==> config.mk <==
export PLATFORM = ihp-sg13g2
export DESIGN_NAME = rc4_keystream_xor_flat
export DESIGN_NICKNAME = d
export VERILOG_FILES = /design/src/rtl/rc4_keystream_xor_if.sv /design/src/rtl/rc4_keystream_xor.sv /design/src/flat_wrapper.sv
export SDC_FILE = /design/constraint.sdc
export NUM_CORES = 1
export LEC_CHECK = 0
export ABC_CLOCK_PERIOD_IN_PS = 2700
export BUFFER_PORTS_ARGS = -buffer_cell sg13g2_buf_2
export CAP_MARGIN = 15
export CORE_MARGIN = 20
export CORE_UTILIZATION = 50
export DETAILED_ROUTE_END_ITERATION = 10
export GPL_TIMING_DRIVEN = 0
export PLACE_DENSITY = 0.72
export RECOVER_POWER = 100
export SLEW_MARGIN = 20
export SYNTH_ARGS = -nofsm -noshare
export SYNTH_HDL_FRONTEND = slang
export SYNTH_SLANG_ARGS = --single-unit
==> constraint.sdc <==
create_clock -name clk -period 2.7 [get_ports clk]
set_clock_uncertainty 0.1 [all_clocks]
set_input_delay 0.27 -clock clk [delete_from_list [all_inputs] [get_ports clk]]
set_output_delay 0.27 -clock clk [all_outputs]
set_load 0.02 [all_outputs]
==> src/rtl/rc4_keystream_xor_if.sv <==
// Purpose: handshake bundle between the keystream XOR stage and its neighbours.
// Latency: none, pure wiring.
// Backpressure: carries ks/pt/ct valid-ready pairs; semantics live in the consumer.
interface rc4_keystream_xor_if #(
   parameter int NUMS_OF_BYTES = 4,
   parameter int LEN_W         = 16
);
   logic                       clear;
   logic                       ks_valid;
   logic                       ks_ready;
   logic [NUMS_OF_BYTES*8-1:0] ks_word;
   logic                       pt_valid;
   logic                       pt_ready;
   logic [7:0]                 pt_data;
   logic                       pt_last;
   logic                       ct_valid;
   logic                       ct_ready;
   logic [7:0]                 ct_data;
   logic                       ct_last;
   logic                       busy;
   logic [LEN_W-1:0]           msg_len;

   // Environment side: supplies keystream and plaintext, sinks ciphertext.
   modport master (
      output clear, ks_valid, ks_word, pt_valid, pt_data, pt_last, ct_ready,
      input  ks_ready, pt_ready, ct_valid, ct_data, ct_last, busy, msg_len
   );

   // XOR stage side.
   modport slave (
      input  clear, ks_valid, ks_word, pt_valid, pt_data, pt_last, ct_ready,
      output ks_ready, pt_ready, ct_valid, ct_data, ct_last, busy, msg_len
   );
endinterface

==> src/rtl/rc4_keystream_xor.sv <==
// Purpose: buffers keystream words, unpacks bytes low lane first, XORs with plaintext bytes.
// Latency: 1 cycle from plaintext accept to ct_valid.
// Backpressure: ks_ready = !full; pt_ready needs a keystream word and a free/draining output stage.
module rc4_keystream_xor #(
   parameter int NUMS_OF_BYTES = 4,
   parameter int FIFO_DEPTH    = 4,
   parameter int LEN_W         = 16
) (
   input logic                clk,
   input logic                rst,
   rc4_keystream_xor_if.slave bus
);
   localparam int BW    = NUMS_OF_BYTES * 8;
   localparam int PTR_W = (FIFO_DEPTH > 1) ? $clog2(FIFO_DEPTH) : 1;
   localparam int CNT_W = $clog2(FIFO_DEPTH + 1);
   localparam int IDX_W = (NUMS_OF_BYTES > 1) ? $clog2(NUMS_OF_BYTES) : 1;

   localparam logic [LEN_W-1:0] LEN_MAX  = '1;
   localparam logic [IDX_W-1:0] IDX_LAST = IDX_W'(NUMS_OF_BYTES - 1);
   localparam logic [CNT_W-1:0] CNT_FULL = CNT_W'(FIFO_DEPTH);

   typedef enum logic {S_IDLE, S_MSG} state_t;

   logic [BW-1:0]    mem_q [FIFO_DEPTH];
   logic [PTR_W-1:0] wr_ptr_q, wr_ptr_d;
   logic [PTR_W-1:0] rd_ptr_q, rd_ptr_d;
   logic [CNT_W-1:0] count_q, count_d;
   logic [IDX_W-1:0] byte_idx_q, byte_idx_d;
   logic             ct_valid_q, ct_valid_d;
   logic [7:0]       ct_data_q, ct_data_d;
   logic             ct_last_q, ct_last_d;
   state_t           state_q;
   logic             busy_q;
   logic [LEN_W-1:0] len_cnt_q;
   logic [LEN_W-1:0] msg_len_q;

   logic             full, empty, ks_rdy, pt_rdy;
   logic             push, accept, pop;
   logic [BW-1:0]    head_word;
   logic [7:0]       key_byte;
   logic [LEN_W-1:0] len_inc;

   assign full   = (count_q == CNT_FULL);
   assign empty  = (count_q == '0);
   assign ks_rdy = !full;
   assign pt_rdy = !empty && (!ct_valid_q || bus.ct_ready) && !bus.clear;

   // clear wins over a push landing in the same cycle; accept already excludes clear via pt_rdy
   assign push   = bus.ks_valid && ks_rdy && !bus.clear;
   assign accept = bus.pt_valid && pt_rdy;
   assign pop    = accept && (byte_idx_q == IDX_LAST);

   assign head_word = mem_q[rd_ptr_q];
   assign key_byte  = head_word[{byte_idx_q, 3'b000} +: 8];
   assign len_inc   = (len_cnt_q == LEN_MAX) ? LEN_MAX : len_cnt_q + 1'b1;

   assign bus.ks_ready = ks_rdy;
   assign bus.pt_ready = pt_rdy;
   assign bus.ct_valid = ct_valid_q;
   assign bus.ct_data  = ct_data_q;
   assign bus.ct_last  = ct_last_q;
   assign bus.busy     = busy_q;
   assign bus.msg_len  = msg_len_q;

   // Keystream storage; contents are don't-care while the entry is not counted.
   always_ff @(posedge clk) begin
      if (push) mem_q[wr_ptr_q] <= bus.ks_word;
   end

   // Next-state for FIFO pointers, byte lane and the registered output stage.
   always_comb begin
      wr_ptr_d   = wr_ptr_q;
      rd_ptr_d   = rd_ptr_q;
      count_d    = count_q;
      byte_idx_d = byte_idx_q;
      ct_valid_d = ct_valid_q;
      ct_data_d  = ct_data_q;
      ct_last_d  = ct_last_q;

      if (push) wr_ptr_d = wr_ptr_q + 1'b1;
      if (pop)  rd_ptr_d = rd_ptr_q + 1'b1;
      case ({push, pop})
         2'b10:   count_d = count_q + 1'b1;
         2'b01:   count_d = count_q - 1'b1;
         default: count_d = count_q;
      endcase

      if (accept) begin
         byte_idx_d = (byte_idx_q == IDX_LAST) ? '0 : byte_idx_q + 1'b1;
         ct_valid_d = 1'b1;
         ct_data_d  = bus.pt_data ^ key_byte;
         ct_last_d  = bus.pt_last;
      end else if (bus.ct_ready) begin
         ct_valid_d = 1'b0;
      end

      // ct_data/ct_last keep their last value; only the valid is dropped
      if (bus.clear) begin
         wr_ptr_d   = '0;
         rd_ptr_d   = '0;
         count_d    = '0;
         byte_idx_d = '0;
         ct_valid_d = 1'b0;
      end
   end

   // Datapath registers.
   always_ff @(posedge clk or posedge rst) begin
      if (rst) begin
         wr_ptr_q   <= '0;
         rd_ptr_q   <= '0;
         count_q    <= '0;
         byte_idx_q <= '0;
         ct_valid_q <= 1'b0;
         ct_data_q  <= '0;
         ct_last_q  <= 1'b0;
      end else begin
         wr_ptr_q   <= wr_ptr_d;
         rd_ptr_q   <= rd_ptr_d;
         count_q    <= count_d;
         byte_idx_q <= byte_idx_d;
         ct_valid_q <= ct_valid_d;
         ct_data_q  <= ct_data_d;
         ct_last_q  <= ct_last_d;
      end
   end

   // Message FSM with registered busy and saturating length tracking; msg_len survives clear.
   always_ff @(posedge clk or posedge rst) begin
      if (rst) begin
         state_q   <= S_IDLE;
         busy_q    <= 1'b0;
         len_cnt_q <= '0;
         msg_len_q <= '0;
      end else if (bus.clear) begin
         state_q   <= S_IDLE;
         busy_q    <= 1'b0;
         len_cnt_q <= '0;
      end else if (accept) begin
         if (bus.pt_last) begin
            state_q   <= S_IDLE;
            busy_q    <= 1'b0;
            msg_len_q <= len_inc;
            len_cnt_q <= '0;
         end else begin
            state_q   <= S_MSG;
            busy_q    <= 1'b1;
            len_cnt_q <= len_inc;
         end
      end
   end
endmodule

==> src/flat_wrapper.sv <==
// flat-port wrapper written by rule: the top's interface ports become plain ports
module rc4_keystream_xor_flat 
#(
   parameter int NUMS_OF_BYTES = 4,
   parameter int FIFO_DEPTH    = 4,
   parameter int LEN_W         = 16
)
  (clk, rst, bus_clear, bus_ks_valid, bus_ks_word, bus_pt_valid, bus_pt_data, bus_pt_last, bus_ct_ready, bus_ks_ready, bus_pt_ready, bus_ct_valid, bus_ct_data, bus_ct_last, bus_busy, bus_msg_len);
  rc4_keystream_xor_if #(.NUMS_OF_BYTES(NUMS_OF_BYTES), .LEN_W(LEN_W)) bus_i ();
  input logic clk;
  input logic rst;
  input wire logic [$bits(bus_i.clear)-1:0] bus_clear;
  input wire logic [$bits(bus_i.ks_valid)-1:0] bus_ks_valid;
  input wire logic [$bits(bus_i.ks_word)-1:0] bus_ks_word;
  input wire logic [$bits(bus_i.pt_valid)-1:0] bus_pt_valid;
  input wire logic [$bits(bus_i.pt_data)-1:0] bus_pt_data;
  input wire logic [$bits(bus_i.pt_last)-1:0] bus_pt_last;
  input wire logic [$bits(bus_i.ct_ready)-1:0] bus_ct_ready;
  output wire logic [$bits(bus_i.ks_ready)-1:0] bus_ks_ready;
  output wire logic [$bits(bus_i.pt_ready)-1:0] bus_pt_ready;
  output wire logic [$bits(bus_i.ct_valid)-1:0] bus_ct_valid;
  output wire logic [$bits(bus_i.ct_data)-1:0] bus_ct_data;
  output wire logic [$bits(bus_i.ct_last)-1:0] bus_ct_last;
  output wire logic [$bits(bus_i.busy)-1:0] bus_busy;
  output wire logic [$bits(bus_i.msg_len)-1:0] bus_msg_len;
  assign bus_i.clear = bus_clear;
  assign bus_i.ks_valid = bus_ks_valid;
  assign bus_i.ks_word = bus_ks_word;
  assign bus_i.pt_valid = bus_pt_valid;
  assign bus_i.pt_data = bus_pt_data;
  assign bus_i.pt_last = bus_pt_last;
  assign bus_i.ct_ready = bus_ct_ready;
  assign bus_ks_ready = bus_i.ks_ready;
  assign bus_pt_ready = bus_i.pt_ready;
  assign bus_ct_valid = bus_i.ct_valid;
  assign bus_ct_data = bus_i.ct_data;
  assign bus_ct_last = bus_i.ct_last;
  assign bus_busy = bus_i.busy;
  assign bus_msg_len = bus_i.msg_len;
  rc4_keystream_xor #(.NUMS_OF_BYTES(NUMS_OF_BYTES), .FIFO_DEPTH(FIFO_DEPTH), .LEN_W(LEN_W)) u_core (.clk(clk), .rst(rst), .bus(bus_i));
endmodule
# Yosys cells after proc, flatten, opt, wreduce, memory -nomap -nowiden
# Memories as Yosys holds them, arrays and structs flattened.
# Index checks and enable logic that the tools add are counted.
dict set report op_classes {
  add_sub_neg 6
  n_eq_ne 5
  shifts 1
  muxes 21
  bitwise 2
  reduce_logical 18
}
# op count
set ops {}
lappend ops {{16-bit two-way mux} 4}
lappend ops {{32-bit by 6-bit variable part select with 8-bit output} 1}
lappend ops {{16-bit by 1-bit adder with 16-bit output (second input constant)} 1}
lappend ops {{16-bit equality test (second input constant)} 1}
lappend ops {{2-bit two-way mux} 7}
lappend ops {{1-bit two-way mux} 8}
lappend ops {{8-bit XOR} 1}
lappend ops {{2-bit by 1-bit adder with 2-bit output (second input constant)} 3}
lappend ops {{1-bit logical AND} 6}
lappend ops {{3-bit one-hot mux with 2 select lines} 1}
lappend ops {{2-bit nonzero test} 3}
lappend ops {{3-bit nonzero test} 2}
lappend ops {{2-bit equality test (second input constant)} 2}
lappend ops {{1-bit zero test} 4}
lappend ops {{3-bit by 1-bit adder with 3-bit output (second input constant)} 1}
lappend ops {{3-bit equality test (second input constant)} 1}
lappend ops {{3-bit zero test} 1}
lappend ops {{3-bit two-way mux} 1}
lappend ops {{3-bit AND reduction} 1}
lappend ops {{3-bit by 1-bit subtractor with 3-bit output (second input constant)} 1}
lappend ops {{2-bit by 1-bit equality test with 1-bit output (second input constant)} 1}
lappend ops {{1-bit logical OR} 1}
lappend ops {{1-bit NOT} 1}
dict set report word_totals {
  register_bits 52
  mem_bits_rw 128
  input_bits 47
  output_inout_bits 29
  wordCells 64
  n_memories 1
}
# name depth width read_ports rd_clocked_by_memory_dff write_ports line
set memory_table {}
lappend memory_table {u_core.mem_q 4 32 1 0 1 rc4_keystream_xor.sv:24} ;# logic [BW-1:0] mem_q [FIFO_DEPTH];

# Logic depth before layout (Yosys ltp)
# Gate-level depths: netlist of run 1.
dict set report logic_depth {
  ltp_word 9
  depth_mapped 9
  depth_no_buf 5
}

# Least setup slack after synthesis of run 1
# No wires, ideal clock.
dict set report synth_timing {
  kind {input to register}
  startpoint {in bus_ks_valid}
  endpoint {mem u_core.mem_q[0][16] (netlist bit)}
  setup_ns 0.122
  arrival_ns 1.096
  t_required_ns 2.478
  slack_ns 1.383
  stages 6
  path_buffers 2
  path_cell_list {inv_1 -> a21o_1 -> buf_4 -> nor4_2 -> buf_8 -> mux2_1}
}
dict set report synth_via {
  elab_chain_cells 4
}
# element line
set synth_lines {}
lappend synth_lines {{from (decl)} flat_wrapper.sv:13} ;# input wire logic [$bits(bus_i.ks_valid)-1:0] bus_ks_valid;
lappend synth_lines {{1-bit logical AND (2 in series)} rc4_keystream_xor.sv:49} ;# assign push = bus.ks_valid && ks_rdy && !bus.clear;
lappend synth_lines {{1-bit two-way mux} rc4_keystream_xor.sv:67} ;# if (push) mem_q[wr_ptr_q] <= bus.ks_word;
lappend synth_lines {{1-bit two-way mux (implied by the code)} rc4_keystream_xor.sv:67}
lappend synth_lines {{to (decl)} rc4_keystream_xor.sv:24}
# Every way passes these cells.

# Worst setup path in the final report of run 1
dict set report layout_timing {
  startpoint {reg u_core.rd_ptr_q[0]}
  endpoint {reg u_core.ct_data_q[1], in the netlist u_core.bus.ct_data[1]}
}
dict set report layout_via {
  elab_chain_cells 3
}
# element line
set layout_lines {}
lappend layout_lines {{from (decl)} rc4_keystream_xor.sv:26} ;# logic [PTR_W-1:0] rd_ptr_q, rd_ptr_d;
lappend layout_lines {{from (signal assigned)} rc4_keystream_xor.sv:119} ;# rd_ptr_q <= rd_ptr_d;
lappend layout_lines {{memory 4 x 32 bit} --}
lappend layout_lines {{32-bit by 6-bit variable part select with 8-bit output} rc4_keystream_xor.sv:54} ;# assign key_byte = head_word[{byte_idx_q, 3'b000} +: 8];
lappend layout_lines {{8-bit XOR} rc4_keystream_xor.sv:91} ;# ct_data_d = bus.pt_data ^ key_byte;
lappend layout_lines {{to (signal assigned)} rc4_keystream_xor.sv:123} ;# ct_data_q <= ct_data_d;
lappend layout_lines {{to (decl)} rc4_keystream_xor.sv:30} ;# logic [7:0] ct_data_q, ct_data_d;
# Every way passes these cells.
# A chain may end at the register's enable or synchronous reset.

==> impl_metrics.tcl, run 1 <==
set metrics [dict create \
    outcome "finished with violations" \
    violations "fanout limit" \
    peakVddDrop_uv 17900 \
    hold_path_class "in -> reg" \
    cp_data_arrival_time_ps 2380 \
    hold_buffers 23 \
    slew_headroom 0.766 \
    total_power_uw 8330 \
    io_pins 76 \
    post-cts-setup-buffers 0 \
    clockBufferDepth 3 \
    start_kind "flop" \
    fin_cells 1157 \
    vias 6669 \
    ys_ff_latch 180 \
    h-tree-depth 5 \
    avgSynthCellArea_um2 20.2 \
    first_global_vias 7045 \
    clk_latency_ps 380 \
    track_usage 0.0908 \
    dpl_cell_area_um2 18400 \
    yosys.area.top_type_share 0.536 \
    port_buffers 74 \
    clockRootBuffer "buf_8" \
    finalCriticalPeriod_ps 2220 \
    gp_congestion 0.487 \
    cts_tree "built" \
    maxCapViolations 0 \
    area_growth_pct 23.1 \
    grt_pass1_wl_um 49700 \
    taps 0 \
    drive_gt1_frac 0.101 \
    postSynthCellCount 813 \
    placed_cells 1063 \
    routed_wl_um 32900 \
    cts_num_sinks 180 \
    power_density_nw_per_um2 411 \
    path_class "reg -> reg" \
    rows 47 \
    diodes 0 \
    synth-seq-area-share 0.536 \
    path_max_fanout 8 \
    cts_buffers 49 \
    yosysWarnings 1 \
    clk_pin_slew_ps 30 \
    syn_area_um2 16400 \
    wl_per_cell_um 28.5 \
    finalNetCount 1194 \
    dieHeight_um 221 \
    slew_violations 0 \
    die_w_um 221 \
    setup_viol 0 \
    start_util 0.512 \
    postLayoutCellArea_um2 20200 \
    leakage_uw 0.879 \
    tightest_slew_ps 588 \
    antenna_found_initial 0 \
    first_pass_iters 5 \
    post-route-util 0.630 \
    fmax_mhz 450 \
    critPathCaptureType "flop" \
    core-area_um2 32100 \
    fin_tns_setup_ps 0 \
    drv_fanout 1 \
    grt_max_degree 17 \
    hpwl_um 24800 \
    synth_cell_types 32 \
    crit_required_ps 2860 \
    first_iter_violations 326 \
    route.detailed.drc 0 \
    overflow 0 \
    fin_crit_sh 0.823 \
    mostFrequentLayoutCell "mux2_1" \
    yosys.area.top_type "dfrbpq_1" \
    rsz0062_at_grt "false" \
    synth_area_leaders "dfrbpq_1, mux2_1, nor2_1" \
    hold_viol 0 \
    cts-resized-gates 0 \
    ant_nets 0 \
    ys.flop_type "dfrbpq_1" \
    die_area_um2 49000 \
    final_cell_mix "mux2_1, dfrbpq_1, tiehi" \
    detail_route.vias_per_cell 5.76 \
]
worst max-delay path, cell delays in order, from the launching register on:
cell      delay, ps
dfrbpq_1        180
buf_1           110
buf_1           190
buf_1           210
buf_1           310
mux2_1          180
nor3_1           40
nor4_1          490
a21o_1          230
nand3_1          70
Yosys cell counts (all sizes together) (4+ instances only):
cell,count
xnor2,8
nor4,26
nand2,53
or2,4
nand3,23
nand4,8
o21ai,42
and2,4
a21oi,22
nand3b,4
and4,12
a21o,10
a22oi,6
inv,25
buf,72
nor2,75
dfrbpq,180
and3,6
nand2b,11
mux2,184
nor3,28
path summary, 6_finish.rpt:
kind	depth (start not counted)	slack [ps]	from	to
worst max-delay path	9	480	u_core.rd_ptr_q[0]	u_core.bus.ct_data[1]
worst min-delay path	2	20	bus_ks_word[19]	u_core.mem_q[2][19]
worst max register to register	9	480	u_core.rd_ptr_q[0]	u_core.bus.ct_data[1]
worst min register to register	2	180	u_core.bus.msg_len[4]	u_core.bus.msg_len[4]
max in group asynchronous	5	1720	rst	u_core.len_cnt_q[8]
min in group asynchronous	3	200	rst	u_core.bus.msg_len[4]
per-stage QoR:
step,hold slack [ps],setup slack (ps)
4_1_cts,1.27,521
2_1_floorplan,187,1210
3_5_place_dp,175,527
6_report,24.9,477
5_1_grt,15.7,266
3_3_place_gp,173,753
where the power goes:
part	switching, µW	internal (µW)
clock	883	1770
sequential	223	4510
combinational	403	538
kinds of logic (layout without fill, tap and decap cells):
logic type,after synthesis,in the layout,share of synthesized area
and+or+nand+nor,260,260,0.143
muxes,184,184,0.203
DFF,180,180,0.536
buffers and inverters,97,314,0.0611
AOI/OAI and AO/OA,80,80,0.0470
xor gates and xnor gates,11,11,0.00971
other,1,128,0.000441
routing by layer:
metal	vias up	GRT usage	routed length [µm]
Metal1	3521	-	-
Metal2	2998	0.212	16300
Metal3	147	0.155	15500
Metal4	3	0.00209	1120
Metal5	-	0	18
registers in the layout (all words and copies together) (netlist names), 2 cells and up:
name / cells
u_core.bus.ct_data: 8
u_core.bus.msg_len: 16
u_core.byte_idx_q: 2
u_core.count_q: 3
u_core.len_cnt_q: 16
u_core.mem_q: 128
u_core.rd_ptr_q: 2
u_core.wr_ptr_q: 2
area by class of cell:
cell class | instances | area, µm²
buffer | 72 | 679
clock buffer | 49 | 1500
clock inverter | 12 | 65.3
fill | 1600 | 11900
inverter | 25 | 136
multi-input combinational | 535 | 6600
sequential | 180 | 8820
tie | 128 | 929
timing repair buffer | 156 | 1510
Power figures use the tool's default switching activity.
==> inputs of run 2 (changes only) <==
- ABC_CLOCK_PERIOD_IN_PS: 2700 -> 2300
- clock period: 2.7 -> 2.3 ns (I/O delays scaled with it)
==> run 2 against run 1 <==
Effect of this change:
- the run still ends with fanout limit unresolved
- via count grew 0.93%
- design area grew 0.92%
- count of clock-buffer cells in the layout is the same
- combinational power grew 19%
==> impl_metrics.tcl, run 2 (synthesis gave the netlist of run 1 again) <==
set metrics [dict create \
    outcome "finished with violations" \
    violations "fanout limit" \
    gp_congestion 0.487 \
    dieHeight_um 221 \
    h-tree-depth 5 \
    rsz0062_at_grt "false" \
    ff_latch_area_um2 8820 \
    critPathCaptureType "flop" \
    finalCriticalPeriod_ps 2140 \
    max_stage_delay_ps 250 \
    final_cell_mix "mux2_1, dfrbpq_1, tiehi" \
    power_density_nw_per_um2 479 \
    cts_buffers 49 \
    post-route-util 0.636 \
    slew_headroom 0.774 \
    hold_buffers 38 \
    area_growth_pct 24.3 \
    ant_nets 0 \
    grt_pass1_wl_um 50100 \
    mostFrequentLayoutCell "mux2_1" \
    vias 6731 \
    fin_crit_sh 0.931 \
    crit_chain "buf_8 -> buf_1 -> and3_1 -> buf_2 -> nand4_1 -> nor3_1 -> dlygate4sd2_1 -> buf_1 -> buf_8 -> buf_1 -> o21ai_1 -> o21ai_1" \
    wl_metal4_um 1130 \
    postLayoutCellArea_um2 20400 \
    fmax_mhz 467 \
    io_pins 76 \
    hpwl_um 24800 \
    clockRootBuffer "buf_8" \
    die_w_um 221 \
    die_area_um2 49000 \
    tightest_slew_ps 568 \
    clk_pin_slew_ps 30 \
    first_iter_violations 315 \
    dpl_cell_area_um2 18400 \
    maxCapViolations 0 \
    post-cts-setup-buffers 0 \
    cp_data_arrival_time_ps 2290 \
    fin_cells 1166 \
    detail_route.vias_per_cell 5.77 \
    hold_path_class "in -> reg" \
    setup_viol 0 \
    peakVddDrop_uv 21000 \
    multiInputGateArea_um2 6600 \
    antenna_found_initial 0 \
    fin_tns_setup_ps 0 \
    route.detailed.drc 0 \
    rows 47 \
    start_kind "flop" \
    regMostFlops "u_core.mem_q" \
    crit_top_cell "buf_1" \
    placed_cells 1063 \
    track_usage 0.0914 \
    hold_viol 0 \
    cts_num_sinks 180 \
    first_pass_iters 5 \
    diodes 0 \
    clockBufferDepth 3 \
    wl_metal3_um 15500 \
    taps 0 \
    slew_violations 0 \
    cts_tree "built" \
    clk_latency_ps 380 \
    rrSetupSlack_ps 160 \
    start_util 0.512 \
    wl_per_cell_um 28.4 \
    wl_metal2_um 16400 \
    path_class "reg -> reg" \
    fill_cells 1584 \
    critPathSlowestCell "dlygate4sd2_1" \
    drive_gt1_frac 0.105 \
    largest_reg_flops 128 \
    routed_wl_um 33100 \
    first_global_vias 7110 \
    core-area_um2 32100 \
    drv_fanout 1 \
    hold_ws_ps 56.9 \
    finalNetCount 1203 \
    path_max_fanout 8 \
    grt_max_degree 17 \
    overflow 0 \
    port_buffers 74 \
    cts-resized-gates 0 \
    crit_required_ps 2440 \
    leakage_uw 0.873 \
]
## run 2: cell types whose count changed in the layout (fill, tap and decap cells not counted), sizes merged
cell / change
dlygate4sd3: +8
buf: +1
## run 2: critical path: cells and delay by family (launching register included)
family | cells | cell delay [ps]
simple gates | 3 | 420
flops | 1 | 190
compound gates | 2 | 180
buf+inv | 7 | 1120
## run 2: metal layers
layer,global-route usage,share of wire,vias to the layer above
Metal1,-,-,3541
Metal2,0.214,0.50,3027
Metal3,0.155,0.47,159
Metal4,0.00209,0.034,4
Metal5,0,0.0014,-
## run 2: final cells by class
| class | instances | area share |
|---|---|---|
| Sequential cell | 180 | 0.432 |
| Multi-Input combinational cell | 535 | 0.323 |
| Timing Repair Buffer | 165 | 0.0812 |
| Clock buffer | 49 | 0.0736 |
| Tie cell | 128 | 0.0455 |
| Buffer | 72 | 0.0352 |
| Inverter | 25 | 0.00666 |
| Clock inverter | 12 | 0.00320 |
## run 2: power by group
group / internal [µW] / switching, µW
Sequential: 5290 / 263
Clock: 2080 / 1030
Combinational: 640 / 475
## run 2: path summary, 6_finish.rpt
check,end,cells past startpoint,start
max in group asynchronous,u_core.len_cnt_q[8],5,rst
worst min register to register,u_core.bus.msg_len[4],2,u_core.bus.msg_len[4]
worst max register to register,u_core.len_cnt_q[7],12,u_core.len_cnt_q[0]
worst max-delay path,u_core.len_cnt_q[7],12,u_core.len_cnt_q[0]
min in group asynchronous,u_core.bus.msg_len[4],3,rst
worst min-delay path,u_core.count_q[2],5,bus_ks_valid
## run 2: metrics by stage
stage               worst slack [ps]  total power (µW)
CTS                              121              9850
global route                    18.2             10100
floorplan                        852              6310
global placement                 393              6650
detailed placement               127              6710
finish                           158              9790
